File: config.mk
export PLATFORM = asap7
export DESIGN_NAME = pipe_stall_ctrl
export DESIGN_NICKNAME = d
export VERILOG_FILES = /design/src/rtl/pipe_stall_ctrl.sv
export SDC_FILE = /design/constraint.sdc
export NUM_CORES = 1
export LEC_CHECK = 0
export ABC_AREA = 1
export ABC_CLOCK_PERIOD_IN_PS = 380
export BUFFER_PORTS_ARGS = -buffer_cell BUFx2_ASAP7_75t_R
export CORE_MARGIN = 1
export CORE_UTILIZATION = 55
export CORNER = TC
export CTS_BUF_LIST = BUFx8_ASAP7_75t_R
export DETAILED_ROUTE_END_ITERATION = 6
export GPL_ROUTABILITY_DRIVEN = 0
export PLACE_DENSITY_LB_ADDON = 0.3
export SLEW_MARGIN = 20
export SYNTH_ARGS = -nofsm -noshare
export SYNTH_HDL_FRONTEND = slang
export SYNTH_SLANG_ARGS = --single-unit
File: constraint.sdc
# times in ps, capacitances in fF
create_clock -name clk -period 380 [get_ports clk]
set_input_delay 19 -clock clk [delete_from_list [all_inputs] [get_ports clk]]
set_output_delay 19 -clock clk [all_outputs]
set_load 2 [all_outputs]
File: src/rtl/pipe_stall_ctrl.sv
// rtl/pipe_stall_ctrl.sv - pipeline stall/flush controller with divider handshake and dmem timeout
module pipe_stall_ctrl #(
    parameter int DMEM_TIMEOUT = 64,
    parameter int CNT_W        = 32
) (
    input  logic             clk,
    input  logic             rst,
    input  logic             hz_keep_pc,
    input  logic             hz_stall_IF_ID,
    input  logic             hz_flush_IF_ID,
    input  logic             hz_flush_ID_EX,
    input  logic             dmem_req_MEM,
    input  logic             dmem_ack_MEM,
    input  logic             div_req_EX,
    input  logic             div_done,
    output logic             div_start,
    output logic             div_ack,
    output logic             keep_pc,
    output logic             stall_IF_ID,
    output logic             stall_ID_EX,
    output logic             stall_EX_MEM,
    output logic             flush_IF_ID,
    output logic             flush_ID_EX,
    output logic             flush_EX_MEM,
    output logic             flush_MEM_WB,
    output logic [CNT_W-1:0] stall_cycles,
    output logic             dmem_timeout
);

    localparam int TW = (DMEM_TIMEOUT < 1) ? 1 : $clog2(DMEM_TIMEOUT + 1);
    localparam bit TMO_EN = (DMEM_TIMEOUT > 0);
    localparam logic [TW-1:0] TMO_LAST = TW'((DMEM_TIMEOUT > 0) ? DMEM_TIMEOUT - 1 : 0);

    typedef enum logic [1:0] {
        RUN      = 2'd0,
        DIV_BUSY = 2'd1,
        ERR      = 2'd2
    } state_e;

    state_e           state_q, state_d;
    logic [TW-1:0]    tmo_cnt_q, tmo_cnt_d;
    logic [CNT_W-1:0] stall_cnt_q, stall_cnt_d;
    logic             dmem_timeout_q, dmem_timeout_d;

    logic mem_wait, tmo_hit;
    logic mem_stall, div_stall, div_ack_w, div_start_w;

    assign mem_wait = dmem_req_MEM & ~dmem_ack_MEM;
    assign tmo_hit  = TMO_EN & mem_wait & (tmo_cnt_q == TMO_LAST);

    always_comb begin
        mem_stall   = mem_wait | (state_q == ERR);
        div_ack_w   = (state_q == DIV_BUSY) & div_done & ~mem_stall;
        div_stall   = ((state_q == RUN) & div_req_EX) | ((state_q == DIV_BUSY) & ~div_ack_w);
        div_start_w = (state_q == RUN) & div_req_EX & ~mem_stall;
    end

    // Every control output is forced low during the reset cycle.
    always_comb begin
        div_start    = div_start_w & ~rst;
        div_ack      = div_ack_w & ~rst;
        keep_pc      = (mem_stall | div_stall | hz_keep_pc) & ~rst;
        stall_IF_ID  = (mem_stall | div_stall | hz_stall_IF_ID) & ~rst;
        stall_ID_EX  = (mem_stall | div_stall) & ~rst;
        stall_EX_MEM = mem_stall & ~rst;
        flush_IF_ID  = hz_flush_IF_ID & ~mem_stall & ~div_stall & ~rst;
        flush_ID_EX  = hz_flush_ID_EX & ~mem_stall & ~div_stall & ~rst;
        flush_EX_MEM = div_stall & ~mem_stall & ~rst;
        flush_MEM_WB = mem_stall & ~rst;
    end

    always_comb begin
        state_d = state_q;
        case (state_q)
            RUN:      if (div_start_w) state_d = DIV_BUSY;
            DIV_BUSY: if (div_ack_w)   state_d = RUN;
            ERR:      state_d = ERR;
            default:  state_d = RUN;
        endcase
        if (tmo_hit) state_d = ERR;
    end

    always_comb begin
        tmo_cnt_d = '0;
        if (TMO_EN && mem_wait) begin
            tmo_cnt_d = (tmo_cnt_q == '1) ? tmo_cnt_q : tmo_cnt_q + TW'(1);
        end
        stall_cnt_d = stall_cnt_q;
        if (keep_pc && (stall_cnt_q != '1)) begin
            stall_cnt_d = stall_cnt_q + CNT_W'(1);
        end
        dmem_timeout_d = dmem_timeout_q | tmo_hit;
    end

    always_ff @(posedge clk) begin
        if (rst) begin
            state_q        <= RUN;
            tmo_cnt_q      <= '0;
            stall_cnt_q    <= '0;
            dmem_timeout_q <= 1'b0;
        end else begin
            state_q        <= state_d;
            tmo_cnt_q      <= tmo_cnt_d;
            stall_cnt_q    <= stall_cnt_d;
            dmem_timeout_q <= dmem_timeout_d;
        end
    end

    assign stall_cycles = stall_cnt_q;
    assign dmem_timeout = dmem_timeout_q;

endmodule

Word-level counts from Yosys, hierarchy flattened --
Index checks and enable logic that the tools add are counted.
Storage, ports and cells: input bits 10, flip-flop bits (word level) 42, word-level logic and storage cells 59
Operators by class: muxes and demuxes 4, $add $sub $neg 2, bitwise operators 33, reduce and logical (&&, ||, !) cells 6, equal/unequal tests 9
Operators with widths (count):
- $add A32 B1 Y32 const B | 1
- $ne A32 B32 Y1 const B | 1
- $and A1 B1 Y1 | 21
- $add A7 B1 Y7 const B | 1
- $eq A7 B6 Y1 const B | 1
- $eq A7 B7 Y1 const B | 1
- $mux W2 | 3
- $ne A3 B3 Y1 const B | 2
- $not A1 Y1 | 6
- $or A1 B1 Y1 | 6
- $pmux W2 S3 | 1
- $ne A2 B2 Y1 const B | 2
- $reduce_and A2 Y1 | 2
- $reduce_or A2 Y1 | 2
- $eq A2 B1 Y1 const B | 1
- $eq A2 B2 Y1 const B | 1
- $logic_not A2 Y1 | 1
- $logic_and A1 B1 Y1 | 1

Longest topological paths before layout --
Gate-level depths: netlist of the first run.
word-level depth 12, gate-level depth with buffers 11, gate-level depth less buffers 10

Worst setup path after synthesis of the first run --
OpenSTA, ideal clock, no wires.
kind register to register, start point register stall_cnt_q[0] (netlist: stall_cycles[0]), end point register stall_cnt_q[25] (netlist: stall_cycles[25]), slack 83.1 ps, period minus slack after synthesis 296.9 ps, buffers on the path 0, library setup time 20.2 ps, cell stages (with the launch flop) 10, arrival time 276.8 ps, cells stage by stage DFFHQNx1 > NOR2x2 > NAND2x2 > NOR2x2 > NAND2x1 > NOR2x1 > NAND2x1 > INVx1 > AO21x1 > NOR2x1
Between the ends: cells in the longest elaborated chain, start to end 2
RTL lines:
- start: declaration | line 42 | logic [CNT_W-1:0] stall_cnt_q, stall_cnt_d;
- start signal: assignment | line 104 | stall_cnt_q <= stall_cnt_d;
- parallel branches: the longest is 2 deep, another holds $add A32 B1 Y32
Several ways; the timed one is not identified. A chain may end at the register's enable or synchronous reset.

Final worst setup path of the first run --
start point register stall_cnt_q[0] (netlist: stall_cycles[0]), end point register stall_cnt_q[6] (netlist: stall_cycles[6])
The elaborated chain is that of the path after synthesis.

==> results of run 1 <==
==> cell families (layout without fill, tap and decap cells) <==
kind of cell / after synthesis / in the layout / synth area share [%]
simple gates: 169 / 169 / 38.0
compound gates: 66 / 66 / 17.0
buf+inv: 70 / 124 / 9.34
xor+xnor: 18 / 18 / 6.83
flops: 42 / 42 / 28.8
==> worst min path at each step <==
| stage | cells after the start | to | slack, ps |
|---|---|---|---|
| 2_1_floorplan | 3 | stall_cycles[30]$_SDFFE_PP0P_ | 38 |
| 3_3_place_gp | 1 | stall_cycles[31]$_SDFFE_PP0P_ | 59 |
| 3_5_place_dp | 1 | stall_cycles[31]$_SDFFE_PP0P_ | 60 |
| 4_1_cts | 4 | state_q[0]$_SDFFE_PP0P_ | 19 |
| 5_1_grt | 4 | state_q[0]$_SDFFE_PP0P_ | 22 |
| 6_report | 4 | state_q[0]$_SDFFE_PP0P_ | 20 |
==> worst reg2reg max path, stage delays in order, from the launching register on <==
cell	delay (ps)
DFFHQNx1	74
NOR2x2	32
NAND2x2	23
NOR2x2	22
NAND2x2	28
NOR2x2	27
NOR2x2	38
BUFx3	45
NAND2x1	16
AOI21x1	13
==> stage by stage <==
step / cell area, sq um / total power [mW] / utilization [%] / setup slack [ps]
floorplan: 42.5 / 0.176 / - / 83.1
detailed placement: 47.4 / 0.182 / 62.7 / 47.0
global placement: 47.4 / 0.182 / 62.7 / 54.3
global route: 48.5 / 0.281 / 64.1 / 31.8
CTS: 48.5 / 0.277 / 64.1 / 46.7
finish: 48.5 / 0.275 / 64.1 / 46.0
==> metal layers <==
| layer | global-route usage (%) | share of wire, % | vias to the layer above |
|---|---|---|---|
| M7 | 0 | 0 | - |
| M6 | 0 | 0 | 0 |
| M5 | 2.26 | 4.4 | 0 |
| M4 | 2.57 | 7.6 | 39 |
| M3 | 15.9 | 48 | 133 |
| M2 | 18.0 | 39 | 1534 |
| M1 | - | - | 1222 |
==> layout make-up <==
class | instances | area, sq um | share of cell area, %
Multi-Input combinational cell | 253 | 26.3 | 54.2
Sequential cell | 42 | 12.2 | 25.3
Timing Repair Buffer | 57 | 4.29 | 8.84
Inverter | 59 | 2.70 | 5.56
Tap cell | 64 | 1.87 | 3.85
Clock buffer | 5 | 0.875 | 1.80
Clock inverter | 3 | 0.248 | 0.511
==> state kept, by name, summed over array words and instances, names as in the netlist <==
register      flops
stall_cycles     32
tmo_cnt_q         7
state_q           2
dmem_timeout      1
==> where the power goes <==
part | internal, mW | switching, mW | leakage [nW]
logic | 0.0150 | 0.0253 | 31.3
registers | 0.134 | 0.00313 | 9.23
clock network | 0.0486 | 0.0493 | 1.48
==> synthesized netlist by cell type <==
library cell,instances
OA21x2,10
AND4x1,1
NAND3x1,6
BUFx6f,3
NAND2x1,58
BUFx4f,1
OAI21x1,10
BUFx2,5
XOR2x1,1
AND2x2,12
NOR2x1,65
OR3x1,1
OR4x1,1
XOR2x2,17
BUFx3,1
AOI21x1,33
BUFx12f,1
AND3x1,11
AO22x1,1
INVx1,53
DFFHQNx1,42
INVx2,5
NOR2x2,6
NOR3x1,5
INVx4,1
NAND2x2,3
AO21x1,12
==> impl_metrics.tcl, run 1 <==
set metrics [dict create \
    critPathSlowestCell "DFFHQNx1" \
    grt-ovfl-total 0 \
    synth_area_leaders "DFFHQNx1 (29%), NOR2x1 (13%), NAND2x1 (12%), AOI21x1 (9.1%), XOR2x2 (6.4%)" \
    finalMaxSlewViolations 0 \
    period_share_pct 87.9 \
    clock_latency_ps 49 \
    worst_ep_arrival_time_ps 368 \
    crit_start "stall_cycles[0]$_SDFFE_PP0P_" \
    grtUsageTotal_pct 7.96 \
    io_buffers 52 \
    dr_wl_m3_um 348 \
    grt_pass1_wl_um 1200 \
    drive_gt1_share_pct 28.4 \
    status "finished, final reports clean" \
    layout_commonest_cell "NOR2x1" \
    netlist_instances 365 \
    worstHoldStart "div_done" \
    setup_tns_ps 0 \
    drc 0 \
    power_leakage_nw 42.0 \
    htree_num_levels 2 \
    worst_r2r_path_depth 9 \
    path_buf_inv 1 \
    wl_m2_um 284 \
    clockBufferDepth 2 \
    fin_nets 428 \
    post-route-min-period_ps 334 \
    start_util_pct 56.2 \
    yosysUniqueCellTypes 27 \
    synth_nets 375 \
    cpPeakStageDelay_ps 74 \
    r2r-end "stall_cycles[6]$_SDFFE_PP0P_" \
    critPathLaunchType "flip-flop" \
    routed_via_density 6.06 \
    critical_path.top_delay_family "simple AND/OR/NAND/NOR gates" \
    clock_skew_ps 2.87 \
    first_iter_violations 50 \
    numClockSinks 42 \
    synth_top_area_cell "DFFHQNx1" \
    fp.dieW_um 10.8 \
    num_antenna_cells 0 \
    worstSetupEndpointType "flip-flop" \
    drt-pass1-iter-count 2 \
    r2r_start "stall_cycles[0]$_SDFFE_PP0P_" \
    stdcell_count 483 \
    grt_max_degree 27 \
    setup_viol_count_final 0 \
    cap_violations 0 \
    area_delta_synth_final_pct 14.1 \
    grt_setup_unrepaired "no" \
    die_y_um 10.8 \
    core_area_sq_um 75.6 \
    ys_ff_latch 42 \
    ys_warn_count 1 \
    worst_slew_pin_slew_ps 117 \
    powerDensity_nw_per_um2 5680 \
    crit_required_ps 414 \
    avgRoutedWirePerCell_um 1.49 \
    fill_cells 428 \
    yosysTopAreaCellShare_pct 28.8 \
    vias 2928 \
    path_class "flip-flop to flip-flop" \
    dpl.cell_count 475 \
    cp-endpoint "stall_cycles[6]$_SDFFE_PP0P_" \
    hold_buffers 0 \
    num_io_pins 53 \
    hold_ws_ps 19.6 \
    clockRootBuffer "BUFx8" \
    wirelength_um 720 \
    hp-class "primary input to flip-flop" \
    die_area_sq_um 116 \
    slew-limit-headroom_pct 63.3 \
    crit_fanout 10 \
    syn-cell-area_sq_um 42.5 \
    postRouteAntennaNets 0 \
    avgSynthCellArea_sq_um 0.116 \
    postCtsSetupRepairBufs 0 \
    cp_common_cell "NOR2x2" \
    dr_wl_m4_um 55 \
    path_cells "NOR2x2, NAND2x2, NOR2x2, NAND2x2, NOR2x2, NOR2x2, BUFx3, NAND2x1, AOI21x1" \
    numCtsBuffers 5 \
    max_freq_mhz 2990 \
    clk_pin_slew_ps 19 \
    dp_hpwl_um 587 \
    cts.repair.resized 0 \
    first_global_vias 2786 \
    yosysSeqAreaShare_pct 28.8 \
    core.rowCount 32 \
    cp.depth 9 \
    ir_drop_mv 2.22 \
    ff2ff_setup_slack_ps 46 \
    final_cell_mix "NOR2x1 (65), NAND2x1 (58), INVx1 (53), BUFx2 (52), DFFHQNx1 (42)" \
    cts_tree "built" \
    hold_viol 0 \
]
Power figures use the tool's default switching activity.
==> run 2, diff against run 1 <==
==> constraint.sdc (replaced) <==
# times in ps, capacitances in fF
create_clock -name clk -period 380 [get_ports clk]
set_input_delay 95 -clock clk [delete_from_list [all_inputs] [get_ports clk]]
set_output_delay 95 -clock clk [all_outputs]
set_load 2 [all_outputs]
==> run 2 against run 1 <==
Compared with the run above:
- combinational power up 2%
- cell count up 0.83%
- maximum frequency down 8.8%
- register-to-register slack worse by 2 ps
- sequential cell count unchanged
- utilization up 0.79 points
- cell area up 1.2%
- critical path depth unchanged
- clock-buffer cell count unchanged
- sequential share of layout area down 0.31 points
- via count down 1.5%
- critical endpoint is now keep_pc
==> impl_metrics.tcl, run 2 (synthesis results as in run 1) <==
set metrics [dict create \
    grt_max_degree 27 \
    grt_pass1_wl_um 1170 \
    highest_layer "M5" \
    path_class "primary input to primary output" \
    num_antenna_cells 0 \
    die_area_sq_um 116 \
    hold_buffers 0 \
    fin_nets 432 \
    critPathLaunchType "primary input" \
    htree_num_levels 2 \
    ff2ff_setup_slack_ps 44 \
    start_util_pct 56.2 \
    drive_gt1_share_pct 29.1 \
    crit_fanout 6 \
    clockRootBuffer "BUFx8" \
    status "finished, final reports clean" \
    worst_slew_pin_slew_ps 98.9 \
    vias 2883 \
    cts.repair.resized 0 \
    fp.dieW_um 10.8 \
    grt-ovfl-total 0 \
    dp_hpwl_um 579 \
    holdPathStages 1 \
    post-route-util_pct 64.9 \
    routed_via_density 5.92 \
    setup_tns_ps 0 \
    wirelength_um 709 \
    cts_tree "built" \
    slew-limit-headroom_pct 69.1 \
    crit_required_ps 285 \
    hold_ws_ps 59.7 \
    critPathSlowestCell "BUFx2" \
    powerDensity_nw_per_um2 5690 \
    critical_path.top_delay_family "buffers and inverters" \
    num_io_pins 53 \
    io_buffers 52 \
    cp-endpoint "keep_pc" \
    path_cells "BUFx2, INVx2, NAND2x2, INVx1, NOR2x1, AOI21x1, NOR2x2, INVx2, BUFx2" \
    wl_m2_um 288 \
    setup_viol_count_final 0 \
    hold_viol 0 \
    finalMaxSlewViolations 0 \
    core_area_sq_um 75.6 \
    post-route-min-period_ps 366 \
    numClockSinks 42 \
    power_leakage_nw 42.6 \
    dr_wl_m3_um 340 \
    clockBufferDepth 2 \
    final_cell_mix "NOR2x1 (65), NAND2x1 (58), INVx1 (53), BUFx2 (52), DFFHQNx1 (42)" \
    largest_reg_flops 32 \
    stdcell_count 487 \
    drc 0 \
    avgRoutedWirePerCell_um 1.46 \
    dpl.cell_count 479 \
    clock_skew_ps 3.18 \
    worstSetupEndpointType "primary output" \
    crit_start "dmem_ack_MEM" \
    hp-class "flip-flop to flip-flop" \
    first_iter_violations 50 \
    first_global_vias 2777 \
    path_buf_inv 5 \
    drt-pass1-iter-count 4 \
    core.rowCount 32 \
    layout_commonest_cell "NOR2x1" \
    cp.depth 9 \
    ir_drop_mv 1.82 \
    r2r-end "stall_cycles[29]$_SDFFE_PP0P_" \
    max_freq_mhz 2730 \
    grtUsageTotal_pct 7.90 \
    worst_r2r_path_depth 9 \
    cpPeakStageDelay_ps 26 \
    period_share_pct 96.4 \
    fill_cells 448 \
    die_y_um 10.8 \
    clk_pin_slew_ps 18 \
    r2r_start "stall_cycles[0]$_SDFFE_PP0P_" \
    worst_ep_arrival_time_ps 271 \
    clock_latency_ps 50 \
    numCtsBuffers 5 \
    dr_wl_m4_um 44 \
    area_delta_synth_final_pct 15.5 \
    postCtsSetupRepairBufs 0 \
    postRouteAntennaNets 0 \
    cap_violations 0 \
    grt_setup_unrepaired "no" \
]
[run 2: how the worst min path moves through the flow]
stage                             startpoint                             to  slack, ps
2_1_floorplan  stall_cycles[31]$_SDFFE_PP0P_  stall_cycles[31]$_SDFFE_PP0P_         57
3_3_place_gp   stall_cycles[31]$_SDFFE_PP0P_  stall_cycles[31]$_SDFFE_PP0P_         59
3_5_place_dp   stall_cycles[31]$_SDFFE_PP0P_  stall_cycles[31]$_SDFFE_PP0P_         59
4_1_cts        stall_cycles[31]$_SDFFE_PP0P_  stall_cycles[31]$_SDFFE_PP0P_         59
5_1_grt        stall_cycles[31]$_SDFFE_PP0P_  stall_cycles[31]$_SDFFE_PP0P_         61
6_report       stall_cycles[31]$_SDFFE_PP0P_  stall_cycles[31]$_SDFFE_PP0P_         60
[run 2: layer usage]
layer  vias to the layer above  GRT usage (%)
M5                           0           2.78
M6                           0              0
M3                         111           15.9
M2                        1500           17.3
M1                        1230              -
M4                          42           2.42
M7                           -              0
[run 2: where the power goes]
group          internal [mW]  switching, mW
logic                 0.0160         0.0253
clock network         0.0494         0.0513
registers              0.134        0.00313
[run 2: area by class of cell]
type	instances	area, sq um	share of cell area [%]
tap	64	1.87	3.80
sequential	42	12.2	25.0
clock buffer	5	0.875	1.78
inverter	59	2.70	5.50
timing repair buffer	61	4.64	9.45
multi-input combinational	253	26.3	53.5
clock inverter	3	0.496	1.01
[run 2: worst reg2reg max path: stages (launching register included)]
cell	delay [ps]
DFFHQNx1	75
NOR2x2	32
NAND2x2	24
NOR2x2	23
NAND2x2	30
NOR2x2	28
NOR2x2	39
BUFx3	43
OAI21x1	16
AOI21x1	13
[run 2: metrics by stage]
| stage | setup WS (ps) | total power, mW | cell area [sq um] |
|---|---|---|---|
| 2_1_floorplan | 53.7 | 0.176 | 42.5 |
| 3_3_place_gp | 16.0 | 0.183 | 47.7 |
| 3_5_place_dp | 13.6 | 0.184 | 47.7 |
| 4_1_cts | 13.3 | 0.281 | 49.1 |
| 5_1_grt | 0.941 | 0.287 | 49.1 |
| 6_report | 13.7 | 0.279 | 49.1 |
==> run 3, diff against run 2 <==
CTS_BUF_LIST = BUFx16f_ASAP7_75t_R   (was BUFx8_ASAP7_75t_R)
==> run 3 against run 2 <==
Compared with the run above:
- clock skew down 0.44 ps
- utilization up 1.6 points
- power up 31%
- clock-buffer cell count up 2
- die area unchanged
- critical path type unchanged
- cell count unchanged
- worst hold slack better by 0.10 ps
- sequential share of layout area down 0.59 points
- sequential cell count unchanged
==> impl_metrics.tcl, run 3 (synthesis results as in run 1) <==
set metrics [dict create \
    core_area_sq_um 75.6 \
    clock_latency_ps 41 \
    grt_setup_unrepaired "no" \
    grt_pass1_wl_um 1190 \
    clockBufferDepth 2 \
    io_buffers 52 \
    setup_ws_ps 14.1 \
    hold_viol 0 \
    crit_required_ps 285 \
    first_global_vias 2783 \
    power_leakage_nw 44.8 \
    grt-ovfl-total 0 \
    worstHoldStart "stall_cycles[31]$_SDFFE_PP0P_" \
    numClockSinks 42 \
    finalMaxSlewViolations 0 \
    setup_tns_ps 0 \
    clockRootBuffer "BUFx16f" \
    first_iter_violations 42 \
    hold_buffers 0 \
    start_util_pct 56.2 \
    final_cell_mix "NOR2x1 (65), NAND2x1 (58), INVx1 (53), BUFx2 (52), DFFHQNx1 (42)" \
    stdcell_count 487 \
    cap_violations 0 \
    crit_fanout 6 \
    status "finished, final reports clean" \
    numCtsBuffers 5 \
    area_delta_synth_final_pct 18.4 \
    crit_start "dmem_ack_MEM" \
    place_ws_ps 13.6 \
    post-route-min-period_ps 366 \
    largest_reg_flops 32 \
    core.rowCount 32 \
    drc 0 \
    postCtsSetupRepairBufs 0 \
    r2r_start "stall_cycles[0]$_SDFFE_PP0P_" \
    num_antenna_cells 0 \
    path_class "primary input to primary output" \
    dpl.cell_count 479 \
    layout_commonest_cell "NOR2x1" \
    powerDensity_nw_per_um2 7300 \
    vias 2876 \
    postRouteAntennaNets 0 \
    num_io_pins 53 \
    critPathLaunchType "primary input" \
    routed_via_density 5.91 \
    total_power_mw 0.367 \
    worst_slew_pin_slew_ps 102 \
    drive_gt1_share_pct 29.1 \
    slew-limit-headroom_pct 68.2 \
    clock_skew_ps 2.74 \
    max_freq_mhz 2730 \
    dp_hpwl_um 579 \
    drt-pass1-iter-count 2 \
    hp-class "flip-flop to flip-flop" \
    fp.dieW_um 10.8 \
    grtUsageTotal_pct 7.98 \
    worst_ep_arrival_time_ps 271 \
    ir_drop_mv 3.12 \
    avgRoutedWirePerCell_um 1.47 \
    die_y_um 10.8 \
    grt_max_degree 27 \
    clk_pin_slew_ps 12 \
    cts.repair.resized 0 \
    period_share_pct 96.3 \
    fin_nets 432 \
    htree_num_levels 2 \
    cts_tree "built" \
    worstSetupEndpointType "primary output" \
    die_area_sq_um 116 \
    wirelength_um 714 \
    setup_viol_count_final 0 \
]
## run 3: metal layers
layer | wire length (um) | track usage, %
M6 | 0 | 0
M2 | 291 | 17.5
M4 | 42 | 2.32
M5 | 33 | 2.44
M3 | 346 | 16.5
M7 | 0 | 0
## run 3: per-stage QoR
step / instance area, sq um / hold slack, ps / utilization (%)
CTS: 50.3 / 59.4 / 66.5
global placement: 47.7 / 59.1 / 63.1
finish: 50.3 / 59.8 / 66.5
detailed placement: 47.7 / 59.2 / 63.1
floorplan: 42.5 / 57.1 / -
global route: 50.3 / 61.0 / 66.5
## run 3: critical path: stages
cell and delay (ps):
BUFx2 15, INVx2 8, NAND2x2 17, INVx1 19, NOR2x1 22, AOI21x1 22
NOR2x2 25, INVx2 19, BUFx2 26
## run 3: area by class of cell
cell class | count | area [sq um]
multi-input cells | 253 | 26.3
clock buffers | 7 | 2.25
inverters | 59 | 2.70
repair buffers | 61 | 4.64
clock inverters | 1 | 0.321
flip-flops and latches | 42 | 12.2
fillers | 430 | 25.3
well taps | 64 | 1.87
## run 3: final timing paths
kind | endpoint | slack, ps | cells past startpoint
setup / recovery | keep_pc | 14 | 9
hold / removal | stall_cycles[31]$_SDFFE_PP0P_ | 60 | 1
setup reg to reg | stall_cycles[29]$_SDFFE_PP0P_ | 46 | 9
hold reg to reg | stall_cycles[31]$_SDFFE_PP0P_ | 60 | 1
## run 3: where the power goes
group / total [mW] / switching [mW] / internal, mW
clock network: 0.187 / 0.0584 / 0.129
logic: 0.0414 / 0.0254 / 0.0160
registers: 0.139 / 0.00315 / 0.135
